File: src/rtl/cpu_pkg.sv
// Shared ALU definitions: op codes, datapath sizing, FSM encoding and
// the single-bit shift step used by both the top and the iterative shifter.
package cpu_pkg;

  localparam int WIDTH   = 16;
  localparam int SHAMT_W = 4;

  localparam logic [3:0] ALU_AND  = 4'b0000;
  localparam logic [3:0] ALU_SLTI = 4'b0001;
  localparam logic [3:0] ALU_OR   = 4'b0010;
  localparam logic [3:0] ALU_XOR  = 4'b0011;
  localparam logic [3:0] ALU_ADD  = 4'b0100;
  localparam logic [3:0] ALU_ADDI = 4'b0101;
  localparam logic [3:0] ALU_SLL  = 4'b0110;
  localparam logic [3:0] ALU_SRA  = 4'b0111;
  localparam logic [3:0] ALU_SUB  = 4'b1100;
  localparam logic [3:0] ALU_SUBI = 4'b1101;

  localparam logic DIR_LEFT  = 1'b0;
  localparam logic DIR_RIGHT = 1'b1;

  typedef enum logic {
    ST_IDLE  = 1'b0,
    ST_SHIFT = 1'b1
  } state_t;

  // Right shifts are arithmetic: the sign bit is replicated.
  function automatic logic [WIDTH-1:0] shift1(input logic [WIDTH-1:0] v, input logic dir);
    return dir ? {v[WIDTH-1], v[WIDTH-1:1]} : {v[WIDTH-2:0], 1'b0};
  endfunction

endpackage

File: src/rtl/alu_exec_unit_if.sv
// Request/response bundle between the pipeline control and the execute ALU.
interface alu_exec_unit_if;
  import cpu_pkg::*;

  logic             start;
  logic [3:0]       aluctrl;
  logic [WIDTH-1:0] a;
  logic [WIDTH-1:0] b;
  logic [WIDTH-1:0] result;
  logic             zero;
  logic             overflow;
  logic             illegalop;
  logic             busy;
  logic             ready;
  logic             done;

  modport master (
    output start, aluctrl, a, b,
    input  result, zero, overflow, illegalop, busy, ready, done
  );

  modport slave (
    input  start, aluctrl, a, b,
    output result, zero, overflow, illegalop, busy, ready, done
  );

endinterface

File: src/rtl/alu_exec_unit_shifter.sv
// Iterative one-bit-per-cycle shifter; out presents the value after the next step
// so the owner can capture the final result on the same edge that the count expires.
module alu_iter_shifter
  import cpu_pkg::*;
(
  input  logic               clock,
  input  logic               reset,
  input  logic               load,
  input  logic               dir,
  input  logic [WIDTH-1:0]   value,
  input  logic [SHAMT_W-1:0] shamt,
  output logic               step_done,
  output logic [WIDTH-1:0]   out
);

  logic [WIDTH-1:0]   sreg_q;
  logic [SHAMT_W-1:0] cnt_q;
  logic               dir_q;

  always_ff @(posedge clock) begin
    if (!reset) begin
      sreg_q <= '0;
      cnt_q  <= '0;
      dir_q  <= DIR_LEFT;
    end else if (load) begin
      sreg_q <= shift1(value, dir);
      cnt_q  <= shamt - SHAMT_W'(1);
      dir_q  <= dir;
    end else if (cnt_q != '0) begin
      sreg_q <= shift1(sreg_q, dir_q);
      cnt_q  <= cnt_q - SHAMT_W'(1);
    end
  end

  assign out       = shift1(sreg_q, dir_q);
  assign step_done = (cnt_q == SHAMT_W'(1));

endmodule

File: src/rtl/alu_exec_unit.sv
// Execute-stage ALU: single-cycle logic/arith ops, iterative SLL/SRA with
// start/busy/done handshake; result and flags are registered and held between ops.
module alu_exec_unit
  import cpu_pkg::*;
(
  input logic             clock,
  input logic             reset,
  alu_exec_unit_if.slave  bus
);

  state_t state_q, state_d;

  logic [WIDTH-1:0]   result_q, res_d;
  logic [WIDTH-1:0]   sum, diff, sh_out;
  logic [SHAMT_W-1:0] shamt;
  logic zero_q, zero_d, ovf_q, ovf_d, ill_q, ill_d, done_q, done_d;
  logic load, dir, step_done, add_ovf, sub_ovf;

  assign sum     = bus.a + bus.b;
  assign diff    = bus.a - bus.b;
  assign shamt   = bus.b[SHAMT_W-1:0];
  assign dir     = (bus.aluctrl == ALU_SRA) ? DIR_RIGHT : DIR_LEFT;
  assign add_ovf = (bus.a[WIDTH-1] == bus.b[WIDTH-1]) && (sum[WIDTH-1]  != bus.a[WIDTH-1]);
  assign sub_ovf = (bus.a[WIDTH-1] != bus.b[WIDTH-1]) && (diff[WIDTH-1] != bus.a[WIDTH-1]);

  alu_iter_shifter u_shifter (
    .clock     (clock),
    .reset     (reset),
    .load      (load),
    .dir       (dir),
    .value     (bus.a),
    .shamt     (shamt),
    .step_done (step_done),
    .out       (sh_out)
  );

  always_comb begin
    state_d = state_q;
    res_d   = result_q;
    ovf_d   = ovf_q;
    ill_d   = ill_q;
    done_d  = 1'b0;
    load    = 1'b0;
    case (state_q)
      ST_IDLE: begin
        if (bus.start) begin
          done_d = 1'b1;
          ovf_d  = 1'b0;
          ill_d  = 1'b0;
          case (bus.aluctrl)
            ALU_AND:            res_d = bus.a & bus.b;
            ALU_OR:             res_d = bus.a | bus.b;
            ALU_XOR:            res_d = bus.a ^ bus.b;
            ALU_ADD, ALU_ADDI: begin
              res_d = sum;
              ovf_d = add_ovf;
            end
            ALU_SUB, ALU_SUBI: begin
              res_d = diff;
              ovf_d = sub_ovf;
            end
            ALU_SLTI:           res_d = {{(WIDTH-1){1'b0}}, ($signed(bus.a) < $signed(bus.b))};
            ALU_SLL, ALU_SRA: begin
              if (shamt == '0) begin
                res_d = bus.a;
              end else if (shamt == SHAMT_W'(1)) begin
                res_d = shift1(bus.a, dir);
              end else begin
                // Long shift: flags and result hold until the shifter finishes.
                done_d  = 1'b0;
                ovf_d   = ovf_q;
                ill_d   = ill_q;
                load    = 1'b1;
                state_d = ST_SHIFT;
              end
            end
            default: begin
              res_d = '0;
              ill_d = 1'b1;
            end
          endcase
        end
      end
      ST_SHIFT: begin
        if (step_done) begin
          res_d   = sh_out;
          ovf_d   = 1'b0;
          ill_d   = 1'b0;
          done_d  = 1'b1;
          state_d = ST_IDLE;
        end
      end
      default: state_d = ST_IDLE;
    endcase
    zero_d = (res_d == '0);
  end

  always_ff @(posedge clock) begin
    if (!reset) begin
      state_q  <= ST_IDLE;
      result_q <= '0;
      zero_q   <= 1'b1;
      ovf_q    <= 1'b0;
      ill_q    <= 1'b0;
      done_q   <= 1'b0;
    end else begin
      state_q  <= state_d;
      result_q <= res_d;
      zero_q   <= zero_d;
      ovf_q    <= ovf_d;
      ill_q    <= ill_d;
      done_q   <= done_d;
    end
  end

  assign bus.result    = result_q;
  assign bus.zero      = zero_q;
  assign bus.overflow  = ovf_q;
  assign bus.illegalop = ill_q;
  assign bus.busy      = (state_q == ST_SHIFT);
  assign bus.ready     = (state_q != ST_SHIFT);
  assign bus.done      = done_q;

endmodule
File: src/flat_wrapper.sv
// flat-port wrapper written by rule: the top's interface ports become plain ports
module alu_exec_unit_flat import cpu_pkg::*;
  (clock, reset, bus_start, bus_aluctrl, bus_a, bus_b, bus_result, bus_zero, bus_overflow, bus_illegalop, bus_busy, bus_ready, bus_done);
  alu_exec_unit_if bus_i ();
  input logic clock;
  input logic reset;
  input wire logic [$bits(bus_i.start)-1:0] bus_start;
  input wire logic [$bits(bus_i.aluctrl)-1:0] bus_aluctrl;
  input wire logic [$bits(bus_i.a)-1:0] bus_a;
  input wire logic [$bits(bus_i.b)-1:0] bus_b;
  output wire logic [$bits(bus_i.result)-1:0] bus_result;
  output wire logic [$bits(bus_i.zero)-1:0] bus_zero;
  output wire logic [$bits(bus_i.overflow)-1:0] bus_overflow;
  output wire logic [$bits(bus_i.illegalop)-1:0] bus_illegalop;
  output wire logic [$bits(bus_i.busy)-1:0] bus_busy;
  output wire logic [$bits(bus_i.ready)-1:0] bus_ready;
  output wire logic [$bits(bus_i.done)-1:0] bus_done;
  assign bus_i.start = bus_start;
  assign bus_i.aluctrl = bus_aluctrl;
  assign bus_i.a = bus_a;
  assign bus_i.b = bus_b;
  assign bus_result = bus_i.result;
  assign bus_zero = bus_i.zero;
  assign bus_overflow = bus_i.overflow;
  assign bus_illegalop = bus_i.illegalop;
  assign bus_busy = bus_i.busy;
  assign bus_ready = bus_i.ready;
  assign bus_done = bus_i.done;
  alu_exec_unit u_core (.clock(clock), .reset(reset), .bus(bus_i));
endmodule
File: config.mk
export PLATFORM = ihp-sg13g2
export DESIGN_NAME = alu_exec_unit_flat
export DESIGN_NICKNAME = d
export VERILOG_FILES = /design/src/rtl/cpu_pkg.sv /design/src/rtl/alu_exec_unit_if.sv /design/src/rtl/alu_exec_unit_shifter.sv /design/src/rtl/alu_exec_unit.sv /design/src/flat_wrapper.sv
export SDC_FILE = /design/constraint.sdc
export NUM_CORES = 1
export LEC_CHECK = 0
export ABC_AREA = 1
export BUFFER_PORTS_ARGS = -buffer_cell sg13g2_buf_2
export CORE_MARGIN = 18
export CORE_UTILIZATION = 60
export CTS_CLUSTER_SIZE = 8
export DETAILED_ROUTE_END_ITERATION = 6
export GPL_TIMING_DRIVEN = 0
export PLACE_DENSITY = 0.83
export SETUP_SLACK_MARGIN = 0.4
export SLEW_MARGIN = 40
export SYNTH_ARGS = -nofsm -noshare
export SYNTH_HDL_FRONTEND = slang
export SYNTH_HIERARCHICAL = 1
export SYNTH_SLANG_ARGS = --single-unit
File: constraint.sdc
create_clock -name clock -period 2.9 [get_ports clock]
set_input_delay 0.29 -clock clock [delete_from_list [all_inputs] [get_ports clock]]
set_output_delay 0.29 -clock clock [all_outputs]
set_load 0.02 [all_outputs]
======== Word-level counts from Yosys, hierarchy flattened ========
Cells that the tools add are included.
cells by class
  $add $sub $neg .......................... 4
  bitwise operators ....................... 4
  equality and inequality tests ........... 18
  reductions and logical operators ........ 12
  $lt $le $gt $ge ......................... 1
  muxes and demuxes ....................... 35
operators by type and width
  cell                   count
  $mux W16               8
  $pmux W16 S7           1
  $pmux W16 S2           1
  $mux W1                17
  $add A16 B16 Y16       1
  $and A16 B16 Y16       1
  $eq A4 B3 Y1 const B   4
  $logic_not A16 Y1      1
  $lt A16 B16 Y1         1
  $or A16 B16 Y16        1
  $sub A16 B16 Y16       1
  $xor A16 B16 Y16       1
  $eq A4 B1 Y1 const B   3
  $pmux W1 S2            5
  $eq A4 B2 Y1 const B   2
  $eq A4 B4 Y1 const B   2
  $logic_not A4 Y1       2
  $mux W4                2
  $reduce_or A8 Y1       1
  $sub A4 B1 Y4 const B  2
  $reduce_or A2 Y1       3
  $ne A2 B2 Y1 const B   2
  $ne A4 B2 Y1 const B   1
  $reduce_bool A4 Y1     1
  7 further kinds        10
storage, ports and cells
  flip-flop bits (word level) ............. 42
  input bits .............................. 39
  output and inout bits ................... 22
  word-level logic and storage cells ...... 83

======== Logic depth before layout (Yosys ltp) ========
Gate-level depths: netlist of the first run.
  depth after elaboration ................. 9
  depth in mapped cells ................... 31
  mapped depth without buffers ............ 30

======== Hierarchy ========
The synthesis of the first run kept the hierarchy.
modules (own cells, without submodules)
  module            sequential area each (um2)  area each (um2)  times used  cells each
  alu_exec_unit     1,028.8                     6,168.4          1           618
  alu_iter_shifter  1,028.8                     3,113.5          1           268

======== Worst setup path before layout of the first run ========
Ideal clock, no wire load.
  path kind ............................... input port to flip-flop
  start ................................... input bus_a[1]
  end ..................................... register u_core.zero_q (netlist: u_core/bus.zero)
  data arrival time ....................... 1,891 ps
  stages on the path ...................... 30
  slack ................................... 894 ps
  required time ........................... 2,786 ps
  setup time .............................. 114 ps
  path buffers ............................ 1
  cell sequence ........................... buf_8 xnor2_1 nand2_2 nand2_2 nand2_2 nand2_2 nand2_2 nand2_2 nand2_2 nand2_2 nand2_2 nand2_2 nand2_2 nand2_2 nand2_2 nand2_2 nand2_2 nand2_2 nand2_2 nand2_2 nand4_1 nand2_2 nand2_2 nand2_2 nand2b_2 a21oi_2 nand2_2 nor2_2 nand2_2 nand2_2
between the ends
  longest elaborated chain between the ends .. 7
  elaborated cells on any way between the ends .. 13
  classes of those cells .................. add/sub (2); order compare (1); mux (6); bitwise (3); reduce/logical (1)
ends and longest elaborated chain
  item                                                      line                  text
  from (decl)                                               flat_wrapper.sv:9     input wire logic [$bits(bus_i.a)-1:0] bus_a;
  branches (longest 3 deep; another with $sub A16 B16 Y16)  --
  $pmux W16 S7 (*)                                          alu_exec_unit.sv:50   case (bus.aluctrl)
  $mux W16 (*)                                              alu_exec_unit.sv:46   if (bus.start) begin
  $pmux W16 S2 (*)                                          alu_exec_unit.sv:44   case (state_q)
  $logic_not A16 Y1 (*)                                     alu_exec_unit.sv:95   zero_d = (res_d == '0);
  to (signal assigned)                                      alu_exec_unit.sv:109  zero_q <= zero_d;
  to (decl)                                                 alu_exec_unit.sv:16   logic zero_q, zero_d, ovf_q, ovf_d, ill_q, ill_d, done_q, done_d;
Mark *: on every way between the ends.
A chain may end at the register's enable or synchronous reset.

======== Worst setup path after layout of the first run ========
  start ................................... input bus_b[1]
  end ..................................... register u_core.zero_q (netlist: u_core/bus.zero)
between the ends
  longest elaborated chain between the ends .. 7
  elaborated cells on any way between the ends .. 14
  classes of those cells .................. add/sub (2); order compare (1); eq/ne (1); mux (5); bitwise (3); reduce/logical (2)
ends and longest elaborated chain
  item                                                      line                 text
  from (decl)                                               flat_wrapper.sv:10   input wire logic [$bits(bus_i.b)-1:0] bus_b;
  branches (longest 3 deep; another with $sub A16 B16 Y16)  --
  $pmux W16 S7 (*)                                          alu_exec_unit.sv:50
  $mux W16 (*)                                              alu_exec_unit.sv:46
  $pmux W16 S2 (*)                                          alu_exec_unit.sv:44
  $logic_not A16 Y1 (*)                                     alu_exec_unit.sv:95
Marked as above.

==> results of run 1 <==
[synth_stat cells (3+ instances only)]
master and number:
dfrbpq_1 42, buf_8 6, buf_4 8, nor3_1 22, nand2b_2 4, nand4_1 3
o21ai_1 62, a22oi_1 14, nor2b_1 8, nor4_1 4, nor2_1 89, buf_2 8
buf_1 15, nand2_2 67, xnor2_1 4, nor2_2 19, nand2_1 195, nand2b_1 17
a21oi_2 3, nand3_1 89, inv_2 6, a21oi_1 72, inv_1 101, and2_1 3
a221oi_1 11
[cells by family (layout without fill, tap and decap cells)]
logic type | after synthesis | count (layout) | synth area share [%]
other cells | 2 | 42 | 0.156
simple gates | 529 | 529 | 48.6
flops | 42 | 42 | 22.2
compound gates | 163 | 163 | 17.1
xor+xnor | 4 | 4 | 0.626
buf+inv | 146 | 257 | 11.4
[routing by layer]
layer | vias up | share of wire (%) | GRT usage [%]
Metal5 | - | 0.061 | 0
Metal4 | 5 | 7.1 | 0.284
Metal3 | 280 | 43 | 17.7
Metal2 | 2765 | 50 | 31.6
Metal1 | 3170 | - | -
[registers in the layout (all words and copies together) (netlist names)]
signal and cells:
u_core/bus.overflow 1, u_core/bus.zero 1, u_core/u_shifter/dir_q 1, u_core/bus.result 16, u_core/u_shifter/cnt_q 4, u_core/u_shifter/sreg_q 16
u_core/bus.done 1, u_core/bus.busy 1, u_core/bus.illegalop 1
[per-stage QoR]
step | instance area [um2] | util [%]
floorplan | 9570 | -
global placement | 10100 | 67.5
detailed placement | 10300 | 69.1
CTS | 10500 | 70.2
global route | 10600 | 71.0
finish | 10600 | 71.0
[layout make-up]
type                       instances  share of cell area (%)
buffer                            37                    4.13
clock buffer                       9                    1.23
clock inverter                     6                   0.307
inverter                         109                    5.85
multi-input combinational        696                    58.2
sequential                        42                    19.4
tie                               42                    2.87
timing repair buffer              96                    8.02
[what timing repair did]
item | 4_1_cts | 5_1_grt
endpoints found under the setup margin | 1 | 1
pin swaps | 0 | 12
setup buffers | 0 | 4
gates resized for setup | 1 | 19
[power breakdown]
part           switching [mW]  internal, mW
clock                   0.136         0.120
sequential             0.0491         0.924
combinational           0.522         0.334
total                   0.708          1.38
[path summary, 6_finish.rpt]
kind | startpoint | to | slack [ns] | depth (start not counted)
hold reg to reg | u_core/bus.illegalop$_SDFFE_PN0P_ | u_core/bus.illegalop$_SDFFE_PN0P_ | 0.30 | 2
setup reg to reg | u_core/bus.busy$_SDFF_PN0_ | u_core/bus.zero$_SDFF_PN1_ | 0.69 | 22
setup / recovery | bus_b[1] | u_core/bus.zero$_SDFF_PN1_ | 0.58 | 26
hold / removal | reset | u_core/bus.zero$_SDFF_PN1_ | 0.21 | 2
[cell usage in the layout (no fill, tap or decap), types with 2 or more instances in the layout]
cell type | Yosys | layout
a221oi_1 | 11 | 11
inv_1 | 101 | 105
a21oi_2 | 3 | 3
nand3b_1 | 2 | 2
o21ai_1 | 62 | 62
buf_2 | 8 | 72
nand2_1 | 195 | 194
inv_2 | 6 | 7
nor4_1 | 4 | 3
buf_4 | 8 | 18
and2_1 | 3 | 3
dfrbpq_1 | 42 | 42
and3_1 | 2 | 2
nor2b_1 | 8 | 8
tiehi | 2 | 42
nand3_1 | 89 | 89
buf_1 | 15 | 44
a22oi_1 | 14 | 14
nor3_1 | 22 | 19
nand2b_2 | 4 | 4
nor2_2 | 19 | 19
nor3_2 | 2 | 5
nand2b_1 | 17 | 17
xnor2_1 | 4 | 4
nand4_1 | 3 | 3
buf_8 | 6 | 8
nand2_2 | 67 | 68
inv_4 | 2 | 3
nor2_1 | 89 | 89
a21oi_1 | 72 | 72
nor2b_2 | 2 | 2
==> key figures, run 1 <==
Global routing
  • First-pass GRT wire length: 35800 um
  • Total GRT Usage: a little under an eighth
  • Total grt overflow: 0
  • Antenna violations before repair: 0
  • Largest net degree at the start of global routing: 9
  • Number of global-route vias before repair: between 5000 and 6000

Place
  • Post-DP HPWL: 19200 um
  • Dpl ws: between 0.1 and 0.15 ns
  • Gpl congestion: between 0.4 and 0.5
  • Port buffer count: 60
  • Placed Cells: 1018

Status
  • Status: finished, final reports clean

Worst setup path
  • WS Path Type: input port to register
  • Buf/Inv on CP: 6
  • Critical path fanouts, max: 8
  • CP top delay family: simple AND/OR/NAND/NOR gates
  • Worst endpoint required time: slightly above 3 ns
  • Kind of end point of the critical path: register
  • Largest stage delay, worst path: 0.15 ns
  • Worst setup SP type: input port
  • CP dominant cell by count: nand3_1
  • Critical Path Slowest Stage Cell: o21ai_1
  • Crit path DAT: 2.44 ns

Floorplanning
  • Die area: 25700 um2
  • Initial core utilization: 62.0%
  • Num ports: about 60
  • Die width: between 150 and 200 um
  • Well-Tap Cells: 0
  • Core Rows: 32
  • Core area: roughly 15000 um2
  • Die Ht: around 160 um

Synthesis
  • Dominant cells by area after synthesis: dfrbpq_1, nand2_1, nand3_1
  • Seq/Total Area, Yosys: about 22%
  • Ys flop type: dfrbpq_1
  • Mean Syn Cell Area: around 10 um2
  • Share of the synthesized area in the top cell type: 22.2%
  • Synthesized cell area: 9280 um2
  • Unique masters post-synth: 33
  • Post-Synthesis Cells: roughly 890
  • Synth area leader: dfrbpq_1
  • Seq cells post-synth: 42
  • Synth Warn #: 5

Cells and area
  • # diodes: 0
  • Register area: just over 2000 um2
  • Area of the multi-input gates: approximately 6200 um2
  • Filler instances: ~870
  • Fin nets: around 1100
  • Layout Cells excl Fill: approximately 1000
  • Layout cell share with drive strength beyond 1: ~20%
  • Area Growth Syn to Fin: 14.5%

STA
  • Clock skew: 0.00764 ns
  • Final setup TNS: 0 ns
  • Fin worst setup slack: ~0.58 ns
  • Final count of hold timing violations: 0
  • Hold slack: between 0.2 and 0.25 ns
  • Setup Viol. Count Final: 0
  • Slew Viols, Final: 0
  • F_max: ~430 MHz
  • Final Critical Period: roughly 2.3 ns
  • Tightest Pin Transition: between 0.4 and 0.5 ns
  • Slew margin rel.: slightly above 80%
  • Period utilization: 79.9%
  • Max-fanout violation count: 0
  • RSZ-0062 raised after global routing: false

Pwr
  • Lkg Pwr: slightly above 300 nW
  • Total Power: approximately 2.1 mW
  • P per Cell Area: 196 nW/um2
  • Peak VDD IR: a little over 8 mV

Routing
  • DR WL Metal4: 1640 um
  • 1st-iter DRT viols: ~540
  • TritonRoute pass-1 iters: 5
  • Total Wirelength: between 20000 and 25000 um
  • Metal2 Routed Length: roughly 12000 um
  • DR vias/cell: 6.00
  • DR WL/cell: 22.1 um
  • Antenna-violating nets left: 0
  • Metal3 routed WL: between 9000 and 10000 um
  • Via count: approximately 6200
  • DRC: 0

Hold path
  • HP Class: input port to register

Clock network
  • TritonCTS clock tree: done
  • Clock buffer depth: 2
  • CTS Buf Count: 9
  • Clk root buf: buf_4
  • Num Clock Sinks: between 40 and 50
  • Reg clk slew, reported paths: roughly 0.040 ns
  • Hold-fix buffers, CTS: 0
  • Worst skew pair latency: 0.24 ns
  • CTS H-tree lvls: 3

Job
  • # Max-Cap Violations: 0
No activity file was read; power rests on OpenSTA's default activity.
==> run 2, diff against run 1 <==
--- a/config.mk
+++ b/config.mk
@@ -8,11 +8,11 @@
 export ABC_AREA = 1
 export BUFFER_PORTS_ARGS = -buffer_cell sg13g2_buf_2
 export CORE_MARGIN = 18
-export CORE_UTILIZATION = 60
+export CORE_UTILIZATION = 56
 export CTS_CLUSTER_SIZE = 8
 export DETAILED_ROUTE_END_ITERATION = 6
 export GPL_TIMING_DRIVEN = 0
-export PLACE_DENSITY = 0.83
+export PLACE_DENSITY = 0.81
 export SETUP_SLACK_MARGIN = 0.4
 export SLEW_MARGIN = 40
 export SYNTH_ARGS = -nofsm -noshare
==> constraint.sdc (replaced) <==
create_clock -name clock -period 2.1 [get_ports clock]
set_input_delay 0.21 -clock clock [delete_from_list [all_inputs] [get_ports clock]]
set_output_delay 0.21 -clock clock [all_outputs]
set_load 0.02 [all_outputs]
==> run 2 against run 1 <==
Effect of this change:
- the run now ends with negative setup slack unresolved
- sequential cell count is the same
- first-iteration DRC count grew 28%
- sequential share of layout area shrank 1.9 points
- final area grew 11%
- total power grew 47%
- critical path type unchanged
==> key figures, run 2 (synthesis gave the netlist of run 1 again) <==
Status
  • Status: complete, but fails checks
  • Failing checks: negative setup slack

Hold path
  • Worst Hold End: u_core/bus.zero$_SDFF_PN1_
  • Hold depth: 2
  • HP Class: input port to register
  • Hold path start: reset

Cells and area
  • Most frequent cells in the layout: nand2_1, buf_1, inv_1
  • # diodes: 0
  • Fin nets: around 1200
  • Commonest non-fill, non-tap cell in the layout: nand2_1
  • Area Growth Syn to Fin: 27.2%
  • Layout cell share with drive strength beyond 1: 23.5%

Pwr
  • Peak VDD IR: approximately 12 mV
  • Internal Power: 2.01 mW
  • Clk pwr share: about an eighth
  • Seq pwr share: 44.0%
  • Lkg Pwr: around 330 nW
  • Power share of the combinational group: between 40% and 50%
  • P per Cell Area: 259 nW/um2
  • Net load switching power: between 1 and 1.5 mW
  • Sw Share: 34.3%
  • Total Power: approximately 3.1 mW

STA
  • Slew margin rel.: about nine tenths
  • RSZ-0062 raised after global routing: true
  • Setup Viol. Count Final: 3
  • Max-fanout violation count: 0
  • Hold slack: 0.129 ns
  • Final Critical Period: between 2 and 2.5 ns
  • F_max: 433 MHz
  • Clock skew: roughly 0.012 ns
  • Tightest Pin Transition: ~0.25 ns
  • Final count of hold timing violations: 0
  • Period utilization: 110%
  • Fin worst setup slack: -0.208 ns
  • Slew Viols, Final: 0

Worst setup path
  • R2R cell count: 22
  • Kind of end point of the critical path: register
  • WS Path Type: input port to register
  • Worst endpoint required time: approximately 2.2 ns
  • Critical Path Slowest Stage Cell: o21ai_1
  • Critical path origin: bus_b[1]
  • Worst reg-to-reg setup slack: -0.05 ns
  • CP top delay family: buffers and inverters
  • Worst r2r src: u_core/u_shifter/cnt_q[0]$_SDFFE_PN0P_
  • Worst setup SP type: input port
  • Buf/Inv on CP: 20
  • Critical path fanouts, max: 5
  • Crit path DAT: about 2.4 ns
  • Largest stage delay, worst path: 0.19 ns
  • CP dominant cell by count: buf_1
  • Reg2reg end: u_core/bus.zero$_SDFF_PN1_

Routing
  • Total Wirelength: 26400 um
  • 1st-iter DRT viols: 686
  • DRC: 0
  • Antenna-violating nets left: 0
  • DR vias/cell: a little over 6
  • DR WL/cell: 23.4 um
  • Via count: 7003
  • TritonRoute pass-1 iters: 5

Global routing
  • Antenna violations before repair: 0
  • Largest net degree at the start of global routing: 9
  • Metal2 usage: between 30% and 40%
  • Total grt overflow: 0
  • Metal4 Use GR: under 10%
  • GRT Metal3 Usage: a little under a fifth
  • First-pass GRT wire length: roughly 39000 um
  • Number of global-route vias before repair: 6424
  • Total GRT Usage: between 10% and 20%
  • Layer with the highest usage: Metal2

Place
  • Gpl congestion: between 0.4 and 0.5
  • Post-DP HPWL: roughly 19000 um
  • Port buffer count: 60

Clock network
  • CTS Buf Count: 9
  • Num Clock Sinks: 42
  • Reg clk slew, reported paths: ~0.050 ns
  • Worst skew pair latency: 0.24 ns
  • Hold-fix buffers, CTS: 0
  • Clock buffer depth: 2
  • Clk root buf: buf_4
  • CTS H-tree lvls: 3
  • TritonCTS clock tree: done

Floorplanning
  • Num ports: between 60 and 70
  • Die area: about 27000 um2
  • Core Rows: 33
  • Well-Tap Cells: 0
  • Core area: 16000 um2
  • Die Ht: 165 um
  • Initial core utilization: between 50% and 60%
  • Die width: roughly 160 um

Job
  • # Max-Cap Violations: 0
run 2: changes by cell type in the layout (fill, tap and decap cells not counted), sizes merged:
cell | previous run | this run
buf | 142 | 234
run 2: how the worst max path moves through the flow:
stage                                            to  depth (start not counted)
floorplan                u_core/bus.zero$_SDFF_PN1_                         30
global placement         u_core/bus.zero$_SDFF_PN1_                         25
detailed placement       u_core/bus.zero$_SDFF_PN1_                         26
CTS                      u_core/bus.zero$_SDFF_PN1_                         25
global route             u_core/bus.zero$_SDFF_PN1_                         25
finish              u_core/bus.result[3]$_SDFF_PN0_                         28
run 2: area by class of cell:
class | count | area, um2
tie | 42 | 305
buffer | 37 | 466
fill | 802 | 4180
inverter | 109 | 684
multi-input combinational | 696 | 6300
clock inverter | 6 | 32.7
clock buffer | 9 | 131
sequential | 42 | 2060
timing repair buffer | 188 | 1830
run 2: power groups by stage:
stage / registers [mW] / logic, mW / clock network, mW
2_1_floorplan: 1.35 / 0.846 / 0
3_3_place_gp: 1.35 / 1.09 / 0
3_5_place_dp: 1.36 / 1.15 / 0
4_1_cts: 1.34 / 1.24 / 0.361
5_1_grt: 1.35 / 1.48 / 0.400
6_report: 1.35 / 1.35 / 0.361
run 2: stage by stage:
stage / instance area, um2 / setup WS [ns] / utilization [%] / std cells / setup TNS (ns)
after global routing: 11800 / -0.330 / 73.9 / 1129 / -1.19
after global placement: 10100 / -0.311 / 63.5 / 986 / -0.662
final: 11800 / -0.208 / 73.9 / 1129 / -0.531
after floorplan: 9600 / 0.178 / - / 926 / 0
after detailed placement: 10400 / -0.544 / 64.9 / 1018 / -5.68
after CTS: 11400 / 0.0382 / 71.6 / 1109 / 0
run 2: per-layer routing:
metal	share of wire [%]	up-vias	routed length [um]
Metal1	-	3350	-
Metal2	47	3142	12400
Metal3	40	499	10700
Metal4	13	12	3340
Metal5	0.057	-	15
run 2: repair_timing:
| action | in CTS | in global routing |
|---|---|---|
| setup buffers | 76 | 20 |
| endpoints found under the setup margin | 30 | 28 |
| pin swaps | 28 | 21 |
| resized for setup | 57 | 45 |
